[src/rtl/mc_main_controller.sv]
// Main control FSM of the multicycle MIPS core: sequences fetch/decode/execute/
// memory/writeback steps and decodes the datapath selects and write strobes.
module mc_main_controller #(
    parameter logic [5:0] OP_RTYPE = 6'b000000,
    parameter logic [5:0] OP_LW    = 6'b100011,
    parameter logic [5:0] OP_SW    = 6'b101011,
    parameter logic [5:0] OP_BEQ   = 6'b000100,
    parameter logic [5:0] OP_ADDI  = 6'b001000,
    parameter logic [5:0] OP_J     = 6'b000010
) (
    input  logic       i_clk,
    input  logic       i_rst_n,
    input  logic [5:0] i_opcode,
    input  logic       i_zero,
    input  logic       i_mem_ready,
    output logic       o_iord,
    output logic       o_memwrite,
    output logic       o_irwrite,
    output logic       o_regdst,
    output logic       o_memtoreg,
    output logic       o_regwrite,
    output logic       o_alusrca,
    output logic [1:0] o_alusrcb,
    output logic [1:0] o_aluop,
    output logic [1:0] o_pcsrc,
    output logic       o_pcen,
    output logic       o_illegal,
    output logic [3:0] o_state
);

    typedef enum logic [3:0] {
        FETCH    = 4'd0,
        DECODE   = 4'd1,
        MEMADR   = 4'd2,
        MEMRD    = 4'd3,
        MEMWB    = 4'd4,
        MEMWR    = 4'd5,
        EXECUTE  = 4'd6,
        ALUWB    = 4'd7,
        BRANCH   = 4'd8,
        ADDIEXEC = 4'd9,
        ADDIWB   = 4'd10,
        JUMP     = 4'd11
    } state_t;

    state_t state;
    state_t state_next;
    logic   pcwrite;
    logic   branch;

    // Memory handshake: the controller holds the address select (and write
    // strobe for stores) steady every cycle of an access; the access completes
    // in the cycle i_mem_ready is 1, and only then does the FSM advance.

    always_ff @(posedge i_clk or negedge i_rst_n) begin
        if (!i_rst_n) begin
            state <= FETCH;
        end else begin
            state <= state_next;
        end
    end

    always_comb begin
        state_next = FETCH;
        o_iord     = 1'b0;
        o_memwrite = 1'b0;
        o_irwrite  = 1'b0;
        o_regdst   = 1'b0;
        o_memtoreg = 1'b0;
        o_regwrite = 1'b0;
        o_alusrca  = 1'b0;
        o_alusrcb  = 2'b00;
        o_aluop    = 2'b00;
        o_pcsrc    = 2'b00;
        o_illegal  = 1'b0;
        pcwrite    = 1'b0;
        branch     = 1'b0;

        case (state)
            FETCH: begin
                o_alusrcb  = 2'b01;
                o_irwrite  = i_mem_ready;
                pcwrite    = i_mem_ready;
                state_next = i_mem_ready ? DECODE : FETCH;
            end
            DECODE: begin
                // Branch target is computed here, before the opcode is known.
                o_alusrcb = 2'b11;
                case (i_opcode)
                    OP_LW, OP_SW: state_next = MEMADR;
                    OP_RTYPE:     state_next = EXECUTE;
                    OP_BEQ:       state_next = BRANCH;
                    OP_ADDI:      state_next = ADDIEXEC;
                    OP_J:         state_next = JUMP;
                    default: begin
                        o_illegal  = 1'b1;
                        state_next = FETCH;
                    end
                endcase
            end
            MEMADR: begin
                o_alusrca  = 1'b1;
                o_alusrcb  = 2'b10;
                state_next = (i_opcode == OP_SW) ? MEMWR : MEMRD;
            end
            MEMRD: begin
                o_iord     = 1'b1;
                state_next = i_mem_ready ? MEMWB : MEMRD;
            end
            MEMWB: begin
                o_memtoreg = 1'b1;
                o_regwrite = 1'b1;
                state_next = FETCH;
            end
            MEMWR: begin
                o_iord     = 1'b1;
                o_memwrite = 1'b1;
                state_next = i_mem_ready ? FETCH : MEMWR;
            end
            EXECUTE: begin
                o_alusrca  = 1'b1;
                o_aluop    = 2'b10;
                state_next = ALUWB;
            end
            ALUWB: begin
                o_regdst   = 1'b1;
                o_regwrite = 1'b1;
                state_next = FETCH;
            end
            BRANCH: begin
                o_alusrca  = 1'b1;
                o_aluop    = 2'b01;
                o_pcsrc    = 2'b01;
                branch     = 1'b1;
                state_next = FETCH;
            end
            ADDIEXEC: begin
                o_alusrca  = 1'b1;
                o_alusrcb  = 2'b10;
                state_next = ADDIWB;
            end
            ADDIWB: begin
                o_regwrite = 1'b1;
                state_next = FETCH;
            end
            JUMP: begin
                o_pcsrc    = 2'b10;
                pcwrite    = 1'b1;
                state_next = FETCH;
            end
            default: state_next = FETCH;
        endcase
    end

    assign o_pcen  = pcwrite | (branch & i_zero);
    assign o_state = state;

endmodule

[config.mk]
export PLATFORM = asap7
export DESIGN_NAME = mc_main_controller
export DESIGN_NICKNAME = d
export VERILOG_FILES = /design/src/rtl/mc_main_controller.sv
export SDC_FILE = /design/constraint.sdc
export NUM_CORES = 1
export LEC_CHECK = 0
export ABC_AREA = 1
export BUFFER_PORTS_ARGS = -buffer_cell BUFx3_ASAP7_75t_R
export CAP_MARGIN = 20
export CORE_MARGIN = 1
export CORE_UTILIZATION = 46
export CORNER = BC
export CTS_CLUSTER_SIZE = 14
export DETAILED_ROUTE_END_ITERATION = 12
export GPL_TIMING_DRIVEN = 0
export PLACE_DENSITY_LB_ADDON = 0.08
export SLEW_MARGIN = 30
export SYNTH_ARGS = -nofsm -noshare
export SYNTH_HDL_FRONTEND = slang
export SYNTH_SLANG_ARGS = --single-unit
[constraint.sdc]
# times in ps, capacitances in fF
create_clock -name i_clk -period 150 [get_ports i_clk]
set_input_delay 15 -clock i_clk [delete_from_list [all_inputs] [get_ports i_clk]]
set_output_delay 15 -clock i_clk [all_outputs]
set_load 10 [all_outputs]
# After elaboration in Yosys (flattened, before gate mapping)
# Cells that the tools add are included.
[classes]
eq_ne = 16
mux = 20
bitwise = 2
reduce_logical = 8
[op_table]
columns = ["operator", "n"]
rows = [
  ["case mux 4 bit (7 select lines)", 1],
  ["case mux 4 bit (5 select lines)", 1],
  ["equality test 4 x 3 -> 1 bit (second input constant)", 4],
  ["equality test 4 bit (second input constant)", 4],
  ["equality test 6 bit (second input constant)", 2],
  ["2-to-1 mux 1 bit", 11],
  ["2-to-1 mux 3 bit", 3],
  ["equality test 4 x 2 -> 1 bit (second input constant)", 2],
  ["case mux 2 bit (2 select lines)", 2],
  ["equality test 6 x 2 -> 1 bit (second input constant)", 1],
  ["equality test 6 x 3 -> 1 bit (second input constant)", 1],
  ["equality test 6 x 4 -> 1 bit (second input constant)", 1],
  ["zero test 6 bit", 1],
  ["case mux 2 bit (3 select lines)", 1],
  ["OR reduction 2 bit", 3],
  ["OR reduction 6 bit", 1],
  ["equality test 4 x 1 -> 1 bit (second input constant)", 1],
  ["zero test 4 bit", 1],
  ["OR reduction 4 bit", 1],
  ["OR reduction 3 bit", 1],
  ["case mux 1 bit (2 select lines)", 1],
  ["AND 1 bit", 1],
  ["bitwise OR 1 bit", 1],
]
[totals]
regBits = 4
output_inout_bits = 19
elab_cells = 47

# Longest topological paths before layout
# Gate-level depths: netlist (run 1).
[depth]
ltp_word = 4
ltp_mapped = 8

# Worst setup path after synthesis (run 1)
# OpenSTA, ideal clock, no wires.
[synth_path]
path_type = "register to output"
startpoint = "register state[0], in the netlist o_state[0]"
endpoint = "output port o_regwrite"
arrival_ps = 195.7
t_required_ps = 135.0
slack_ps = -60.7
stages_incl_launch_ff = 4
n_path_buf = 0
path_cell_list = "DFFASRHQNx1 > NAND2x2 > NOR2x1 > AO221x1"
[synth_via]
elab_chain_cells = 3
elab_cells_between_ends = 5
[synth_rtl]
columns = ["element", "line", "rtl"]
rows = [
  ["start: declaration", "46", "state_t state;"],
  ["start signal: assignment", "59", "state <= state_next;"],
  ["equality test 4 bit or equality test 4 x 3 -> 1 bit (tied branches)", "79", "case (state)"],
  ["OR reduction 3 bit (no source line) *", "-", ""],
  ["2-to-1 mux 1 bit *", "79", ""],
  ["end: declaration", "21", "output logic o_regwrite,"],
]
# Every way passes the cells marked *; elsewhere a longest branch is shown, timed or not.

# Worst setup path after layout (run 1)
[layout_path]
startpoint = "register state[2], in the netlist o_state[2]"
endpoint = "output port o_illegal"
[layout_via]
elab_chain_cells = 2
[layout_rtl]
columns = ["element", "line", "rtl"]
rows = [
  ["equality test 4 x 1 -> 1 bit", "79", ""],
  ["2-to-1 mux 1 bit", "79", ""],
  ["end: declaration", "27", "output logic o_illegal,"],
]
# Every way passes these cells.

==> impl_results.md, run 1 <==
- Vias in the first global route: 1006
- Remaining global-route overflow: 0
- Final period util: 1.33
- Largest cells by area after synthesis: NOR2x1 15%, DFFASRHQNx1 14%, NAND2x1 13%
- Crit path buffers/inverters: 2
- Arr. time, crit path: 185 ps
- Max Cap Violations: 0
- CP max FO: 4
- Sequential area share after synthesis: 0.141
- Max Root-Sink Buffers: 2
- Die Y: 6.84 um
- H-tree levels: 1
- Count leader, synth: NOR2x1
- Clock root cell: BUFx2
- CTS tree: built
- Pre-CTS setup slack: -42.7 ps
- Aggregate global-route resource usage: 0.0795
- Post-Syn Area: 10.8 sq um
- Post-synth top cells: 19 x NOR2x1, 16 x NAND2x1, 9 x INVx1, 9 x NAND2x2, 7 x NOR2x2
- Flop-to-flop setup slack: -32 ps
- Gpl congestion: 0.484
- Worst path cell trace: NAND2x2 -> BUFx6f -> NOR2x2 -> OA21x2 -> AND3x4 -> BUFx6f
- Setup TNS: -629 ps
- First-pass GRT wire length: 445 um
- Largest delay share family, worst path: flip-flops
- Simple-Gate Fraction of Synth Area: 0.610
- Failing checks: setup timing
- I/O pin count: 29
- Share of cells above drive strength 1: 0.645
- Vias per cell: 5.68
- IO buf count: 28
- Yosys warns: 1
- Dpl cells: 159
- Seq cells post-synth: 4
- Post-synth ARST share: 1.00
- Fmax: 5000 MHz
- Primary FF master, synth: DFFASRHQNx1
- Compound-gate portion of the synthesized area: 0.118
- RSZ-0062 raised after global routing: yes
- DRT Pass-1 Iters: 3
- Critical path class: flop to output port
- # setup viols final: 21
- CP most frequent cell: BUFx6f
- Worst Setup End Kind: output port
- Row cnt: 17
- Worst path max stage delay: 57 ps
- Max VDD drop: 21.6 mV
- Post-Syn Instances: 94
- Worst-margin pin slew: 44.3 ps
- Core area: 22.1 sq um
- Worst hold slack: 5.44 ps
- Count of final hold-check violations: 0
- Layout Nets: 178
- Initial DRC Count: 14
- Hold Path Class: primary input to async pin
- Starting density of the core: 0.488
- Largest register FFs: 4
- Largest family of logic cells by synthesized area: simple AND/OR/NAND/NOR gates
- Final Util: 0.905
- Num CTS Buffers: 3
- Final Instance Count excl. Fillers: 200
- Outcome: complete, but fails checks
- Rel. slew slack: 0.862
- Startpoint type of the worst setup path: flop
- Chip width: 6.84 um
- Final clock skew: 1.59 ps
- Post-synthesis xor/xnor area fraction: 0
- Largest net degree at the start of global routing: 6
- Via count: 1136
- Wire per inst: 1.99 um
- DRC Markers: 0
- Die area: 46.7 sq um
- Leakage: 16.1 nW
- Post-synth top area share: 0.154
- Synth unique cells: 23
- Layout area overhead: 85.5%
- Required @ worst endpoint: 135 ps
- PwrDens: 47900 nW/um^2
- WL final: 397 um
- DPL Wire Length: 174 um
- Antenna diodes: 0
- Adder-Cell Fraction of Synth Area: 0
- Clk slew on worst S/H paths: 9 ps
- Sink Count: 4
- Pins Over Slew Limit: 0
- Detail Route Antenna Nets: 0
- Tmin final: 200 ps
- Crit path max-delay cell type: DFFASRHQNx1
- Post-route worst setup slack: -50.0 ps
- Syn avg cell area: 0.114 sq um
- Synth area leader: NOR2x1
- Worst-Skew Late Latency: 27 ps
## report_power, final
| group | leakage (nW) | switching (mW) | internal (mW) |
|---|---|---|---|
| logic | 15.6 | 0.485 | 0.369 |
| clock network | 0.130 | 0.0188 | 0.0264 |
| registers | 0.426 | 0.0100 | 0.0473 |
| total | 16.1 | 0.514 | 0.443 |
## path summary, 6_finish.rpt
path                            cells after the start    endpoint   startpoint
min in group i_clk                                  4  o_state[2]  i_mem_ready
worst min-delay path                                3  o_state[2]      i_rst_n
worst max register to register                      9  o_state[1]   o_state[2]
worst max-delay path                                6   o_illegal   o_state[2]
worst min register to register                      6  o_state[2]   o_state[1]
max in group asynchronous                           3  o_state[3]      i_rst_n
## logic make-up (layout without fill, tap and decap cells)
| kind of cell | after synthesis | count (layout) |
|---|---|---|
| and+or+nand+nor | 60 | 60 |
| DFF | 4 | 4 |
| buffers and inverters | 18 | 87 |
| other | 1 | 4 |
| AOI/OAI and AO/OA | 11 | 11 |
## what timing repair did
| action | in CTS | in global routing |
|---|---|---|
| hold endpoints to repair | 4 | 0 |
| setup buffers | 23 | 13 |
| hold buffers | 2 | 0 |
| pin swaps | 12 | 12 |
| gates resized for setup | 37 | 12 |
| setup endpoints to repair | 20 | 19 |
## cells in the final DEF (no fill, tap or decap), types with 5 or more instances in the layout
master,count
BUFx3,40
INVx1,8
BUFx6f,24
BUFx2,5
OAI21x1,5
NAND2x1,14
NAND2x2,11
NOR2x1,15
NOR2x2,11
## stage by stage
step           area [sq um]  power [mW]
2_1_floorplan          11.2       0.539
3_3_place_gp           14.6       0.646
3_5_place_dp           14.6       0.648
4_1_cts                18.3       0.860
5_1_grt                20.0       0.976
6_report               20.0       0.957
## metal layers
layer,share of wire,global-route usage,routed length [um],up-vias
M7,0,0,0,-
M6,0,0,0,0
M5,0.055,0.0263,22,0
M4,0.12,0.0257,48,19
M3,0.53,0.191,211,100
M2,0.29,0.139,114,593
M1,-,-,-,424
## final cells by class
| class | count | area, sq um |
|---|---|---|
| Clock buffer | 3 | 0.219 |
| Tap cell | 34 | 0.991 |
| Inverter | 16 | 1.09 |
| Tie cell | 4 | 0.175 |
| Sequential cell | 4 | 1.52 |
| Multi-Input combinational cell | 71 | 8.33 |
| Buffer | 2 | 0.379 |
| Fill cell | 69 | 2.10 |
| Timing Repair Buffer | 66 | 7.26 |
## worst min-delay path, cell delays in order
cell   delay, ps
BUFx2         11
BUFx3         11
BUFx2         16
Note: power is estimated with default switching activity, not from simulation.
==> run 2, diff against run 1 <==
--- a/config.mk
+++ b/config.mk
@@ -15,6 +15,7 @@
 export DETAILED_ROUTE_END_ITERATION = 12
 export GPL_TIMING_DRIVEN = 0
 export PLACE_DENSITY_LB_ADDON = 0.08
+export REMOVE_ABC_BUFFERS = 1
 export SLEW_MARGIN = 30
 export SYNTH_ARGS = -nofsm -noshare
 export SYNTH_HDL_FRONTEND = slang
==> impl_results.md, run 2 (same netlist as run 1, synthesis figures left out) <==
- Starting density of the core: 0.488 (unchanged)
- CP most frequent cell: BUFx6f
- First-pass GRT wire length: 447 um (+0.45%)
- Clk slew on worst S/H paths: 7 ps (-2 ps)
- Die area: 46.7 sq um (unchanged)
- Sink Count: 4 (unchanged)
- # setup viols final: 19 (-9.5%)
- Required @ worst endpoint: 135 ps (about the same)
- Core area: 22.1 sq um (unchanged)
- Arr. time, crit path: 179 ps (-6 ps)
- Layout Nets: 173 (-2.8%)
- Worst path cell trace: BUFx6f -> NAND2x2 -> NOR2x2 -> AND2x2 -> OR3x2 -> BUFx6f
- DRT Pass-1 Iters: 2 (-1)
- Crit path max-delay cell type: DFFASRHQNx1
- Antenna diodes: 0 (unchanged)
- Worst setup startpoint: o_state[1]
- Final clock skew: 0.696 ps (-0.897 ps)
- Register area: 1.52 sq um (unchanged)
- IO buf count: 28 (unchanged)
- Critical path class: flop to output port
- Area occupied by multi-input gates: 8.18 sq um (-1.8%)
- I/O pin count: 29 (unchanged)
- Remaining global-route overflow: 0 (unchanged)
- Leading cell type in the layout, fill and taps excluded: BUFx3
- Wire per inst: 1.57 um (-21%)
- Rel. slew slack: 0.896 (+0.0340)
- Hold Path Class: primary input to async pin
- Aggregate global-route resource usage: 0.0797 (+0.000166)
- Num CTS Buffers: 3 (unchanged)
- Initial DRC Count: 2 (-12)
- Failing checks: setup timing
- Layout area overhead: 79.7%
- Chip width: 6.84 um (unchanged)
- Max Cap Violations: 0 (unchanged)
- Pins Over Slew Limit: 0 (unchanged)
- Count of final hold-check violations: 0 (unchanged)
- Post-route worst setup slack: -43.9 ps (+6.13 ps)
- Vias per cell: 5.35 (-5.7%)
- Setup TNS: -527 ps (+102 ps)
- Tmin final: 194 ps (-6.13 ps)
- Crit path buffers/inverters: 2 (unchanged)
- Vias in the first global route: 1027 (+2.1%)
- Commonest cells after routing, fill and taps aside: 36 x BUFx3, 23 x BUFx6f, 15 x NOR2x1
- FILL cells: 85 (+23%)
- Row cnt: 17 (unchanged)
- Largest delay share family, worst path: simple AND/OR/NAND/NOR gates
- Die Y: 6.84 um (unchanged)
- Worst-margin pin slew: 33.4 ps (-10.9 ps)
- Pre-CTS setup slack: -48.2 ps (-5.54 ps)
- Detail Route Antenna Nets: 0 (unchanged)
- CP max FO: 5 (+1)
- Max Root-Sink Buffers: 2 (unchanged)
- Clock root cell: BUFx2
- Worst path max stage delay: 42 ps (-14 ps)
- CTS tree: built
- H-tree levels: 1 (unchanged)
- Share of cells above drive strength 1: 0.627 (-0.0172)
- Leakage: 15.7 nW (-2.6%)
- Startpoint type of the worst setup path: flop
- WL final: 307 um (-23%)
- Worst-Skew Late Latency: 25 ps (about the same)
- PwrDens: 43700 nW/um^2 (-8.7%)
- DPL Wire Length: 172 um (-1.1%)
- Worst Setup End Kind: output port
- Gpl congestion: 0.486 (+0.43%)
- Final period util: 1.29 (-0.0408)
- RR Startpoint: o_state[3]
- Fmax: 5160 MHz (+3.2%)
- Largest register FFs: 4 (unchanged)
- RSZ-0062 raised after global routing: yes
- Max VDD drop: 17.9 mV (-17%)
- DRC Markers: 0 (unchanged)
- Largest net degree at the start of global routing: 6 (unchanged)
- Via count: 1044 (-8.1%)
- Outcome: complete, but fails checks
[run 2: changes by cell type in the layout (fill, tap and decap cells not counted)]
cell and change:
INVx1 -2, BUFx3 -4, BUFx12f +1, AO221x2 -1, INVx2 +3, BUFx12 -1, AND3x1 +1, AND3x4 -1
BUFx6f -1, AO221x1 +1, INVx5 -1, AO21x2 -1, AO21x1 +1
[run 2: repair_timing]
| item | in CTS | in global routing |
|---|---|---|
| resized for setup | 39 | 9 |
| pin swaps | 9 | 5 |
| setup endpoints to repair | 21 | 19 |
| endpoints found under the hold margin | 4 | 0 |
| gates cloned | 0 | 0 |
| hold buffers | 2 | 0 |
| setup buffers | 24 | 11 |
[run 2: worst paths after layout]
kind / to / slack, ps / cells after the start
setup / recovery: o_pcen / -44 / 6
hold / removal: o_state[1] / 7 / 3
setup reg to reg: o_state[1] / -27 / 10
hold reg to reg: o_state[0] / 85 / 5
max in group asynchronous: o_state[3] / 133 / 3
min in group i_clk: o_state[2] / 16 / 4
[run 2: stage by stage]
stage	instance area, sq um	hold WS, ps	utilization	power (mW)	std cells
floorplan	10.6	-1.90	-	0.499	95
global placement	14.0	8.56	0.635	0.606	157
detailed placement	14.0	8.58	0.635	0.609	157
CTS	18.1	5.48	0.818	0.806	186
global route	19.3	5.56	0.876	0.865	195
finish	19.3	6.52	0.876	0.845	195
[run 2: cell type report]
cell class	count	share of cell area
multi-input cells	71	0.423
flip-flops and latches	4	0.0784
repair buffers	63	0.371
inverters	16	0.0558
tie cells	4	0.00905
clock buffers	3	0.0113
well taps	34	0.0513
[run 2: metal layers]
layer  up-vias  wire length, um  GRT usage
M1         414                -          -
M2         558               96      0.145
M3          52              180      0.185
M4          20               20     0.0238
M5           0                9     0.0293
M6           0                0          0
M7           -                0          0
[run 2: worst min-delay path: cells and delay by family]
kind / cells / cell delay, ps
buf+inv: 3 / 36
[run 2: where the power goes]
group	switching (mW)	total, mW	internal, mW
registers	0.00844	0.0558	0.0474
logic	0.451	0.748	0.296
clock network	0.0156	0.0419	0.0263
total	0.476	0.845	0.370
==> run 3, diff against run 2 <==
--- a/config.mk
+++ b/config.mk
@@ -15,6 +15,7 @@
 export DETAILED_ROUTE_END_ITERATION = 12
 export GPL_TIMING_DRIVEN = 0
 export PLACE_DENSITY_LB_ADDON = 0.08
+export RECOVER_POWER = 100
 export REMOVE_ABC_BUFFERS = 1
 export SLEW_MARGIN = 30
 export SYNTH_ARGS = -nofsm -noshare
==> constraint.sdc (replaced) <==
# times in ps, capacitances in fF
create_clock -name i_clk -period 150 [get_ports i_clk]
set_input_delay 15 -clock i_clk [delete_from_list [all_inputs] [get_ports i_clk]]
set_output_delay 15 -clock i_clk [all_outputs]
set_load 0.5 [all_outputs]
==> impl_results.md, run 3 (same netlist as run 1, synthesis figures left out) <==
- Dpl cells: 157 (unchanged)
- Clock root cell: BUFx2
- Outcome: complete, but fails checks
- Die area: 46.7 sq um (unchanged)
- Fmax: 5400 MHz (+4.7%)
- Chip width: 6.84 um (unchanged)
- IO buf count: 28 (unchanged)
- Pwr Total: 0.615 mW (-27%)
- Final clock skew: 0.688 ps (-0.00877 ps)
- DPL Wire Length: 172 um (unchanged)
- Core area: 22.1 sq um (unchanged)
- Final Util: 0.806 (-0.0701)
- Max Cap Violations: 0 (unchanged)
- Detail Route Antenna Nets: 0 (unchanged)
- Wire per inst: 1.46 um (-7.5%)
- DRC Markers: 0 (unchanged)
- Max Root-Sink Buffers: 2 (unchanged)
- Worst-margin pin slew: 33.6 ps (+0.145 ps)
- Share of cells above drive strength 1: 0.611 (-0.0159)
- Largest net degree at the start of global routing: 6 (unchanged)
- CP most frequent cell: BUFx3
- Failing checks: setup timing
- H-tree levels: 1 (unchanged)
- Largest register FFs: 4 (unchanged)
- CP max FO: 4 (-1)
- Final Instance Count excl. Fillers: 191 (-2.1%)
- Initial DRC Count: 5 (+3)
- Sink Count: 4 (unchanged)
- Aggregate global-route resource usage: 0.0701 (-0.00961)
- Starting density of the core: 0.488 (unchanged)
- Required @ worst endpoint: 135 ps (about the same)
- Arr. time, crit path: 170 ps (-9 ps)
- DRT Pass-1 Iters: 2 (unchanged)
- RR Startpoint: o_state[3]
- Largest delay share family, worst path: simple AND/OR/NAND/NOR gates
- Rel. slew slack: 0.895 (about the same)
- Critical path class: flop to output port
- Post-route worst setup slack: -35.1 ps (+8.76 ps)
- Vias per cell: 5.26 (-1.8%)
- I/O pin count: 29 (unchanged)
- Gpl congestion: 0.486 (unchanged)
- Remaining global-route overflow: 0 (unchanged)
- Leakage: 13.2 nW (-16%)
- Die Y: 6.84 um (unchanged)
- # setup viols final: 19 (unchanged)
- Tmin final: 185 ps (-8.76 ps)
- Antenna diodes: 0 (unchanged)
- Worst setup startpoint: o_state[2]
- WL final: 278 um (-9.4%)
- PwrDens: 34600 nW/um^2 (-21%)
- Final period util: 1.23 (-0.0584)
- Count of final hold-check violations: 0 (unchanged)
- Worst path max stage delay: 50 ps (+8 ps)
- Layout area overhead: 65.3%
- CTS tree: built
- Leading cell type in the layout, fill and taps excluded: BUFx3
- Crit path buffers/inverters: 2 (unchanged)
- RSZ-0062 raised after global routing: yes
- Via count: 1004 (-3.8%)
- Max VDD drop: 12.0 mV (-33%)
- Worst-Skew Late Latency: 25 ps (about the same)
- Vias in the first global route: 962 (-6.3%)
- Worst path cell trace: BUFx3 -> NAND2x2 -> NOR2x2 -> AND2x2 -> OR3x2 -> BUFx3
- Clk slew on worst S/H paths: 7 ps (about the same)
- Hold Path Class: primary input to async pin
- First-pass GRT wire length: 398 um (-11%)
- Startpoint type of the worst setup path: flop
- Worst Setup End Kind: output port
- Row cnt: 17 (unchanged)
- Crit path max-delay cell type: DFFASRHQNx1
- Commonest cells after routing, fill and taps aside: 47 x BUFx3, 15 x NOR2x1, 14 x NAND2x1
- Pins Over Slew Limit: 0 (unchanged)
- Num CTS Buffers: 3 (unchanged)
- Layout Nets: 169 (-2.3%)
-- run 3: changes by cell type in the layout (fill, tap and decap cells not counted) --
cell     previous run  this run
BUFx2               5         6
BUFx6f             23         9
BUFx3              36        47
INVx1               6         7
INVx2               5         4
BUFx12f             2         0
-- run 3: final timing paths --
| check | endpoint | slack [ps] | cells after the start |
|---|---|---|---|
| hold reg to reg | o_state[0] | 85 | 5 |
| max in group asynchronous | o_state[3] | 132 | 3 |
| setup / recovery | o_pcen | -35 | 6 |
| min in group i_clk | o_state[2] | 15 | 4 |
| setup reg to reg | o_state[1] | -26 | 10 |
| hold / removal | o_state[1] | 7 | 3 |
-- run 3: worst register-to-register path, stage delays in order (launching register included) --
cell and delay (ps):
DFFASRHQNx1 49, BUFx6f 20, INVx4 6, NAND2x2 10, BUFx3 16, BUFx6f 12, NOR2x2 11, NOR2x2 9
NAND2x1 9, NOR2x1 9, NAND2x1 9
-- run 3: cell type report --
| class | instances | area, sq um |
|---|---|---|
| Clock buffer | 3 | 0.219 |
| Fill cell | 114 | 4.27 |
| Inverter | 16 | 1.06 |
| Multi-Input combinational cell | 71 | 8.18 |
| Sequential cell | 4 | 1.52 |
| Tap cell | 34 | 0.991 |
| Tie cell | 4 | 0.175 |
| Timing Repair Buffer | 59 | 5.64 |
-- run 3: stage by stage --
| step | hold slack (ps) | setup TNS (ps) | worst slack, ps | cell area (sq um) |
|---|---|---|---|---|
| 2_1_floorplan | -1.90 | -58.5 | -19.9 | 10.6 |
| 3_3_place_gp | 8.56 | -221 | -38.0 | 14.0 |
| 3_5_place_dp | 8.58 | -237 | -39.1 | 14.0 |
| 4_1_cts | 5.48 | -291 | -35.4 | 16.9 |
| 5_1_grt | 6.48 | -474 | -40.7 | 17.8 |
| 6_report | 7.34 | -385 | -35.1 | 17.8 |
-- run 3: power breakdown --
group | internal, mW | switching, mW | total [mW]
Sequential | 0.0474 | 0.00826 | 0.0556
Combinational | 0.251 | 0.266 | 0.518
Clock | 0.0263 | 0.0156 | 0.0419
-- run 3: what timing repair did --
| action | in CTS | in global routing |
|---|---|---|
| pin swaps | 9 | 5 |
| resized for setup | 6 | 8 |
| hold buffers | 2 | 0 |
| setup endpoints to repair | 19 | 19 |
| setup buffers | 23 | 6 |
| endpoints found under the hold margin | 4 | 0 |
-- run 3: metal layers --
layer	wire length, um	vias to the layer above	global-route usage
M2	89	529	0.136
M7	0	-	0
M1	-	406	-
M5	10	0	0.0283
M3	157	51	0.150
M4	20	18	0.0257
M6	0	0	0
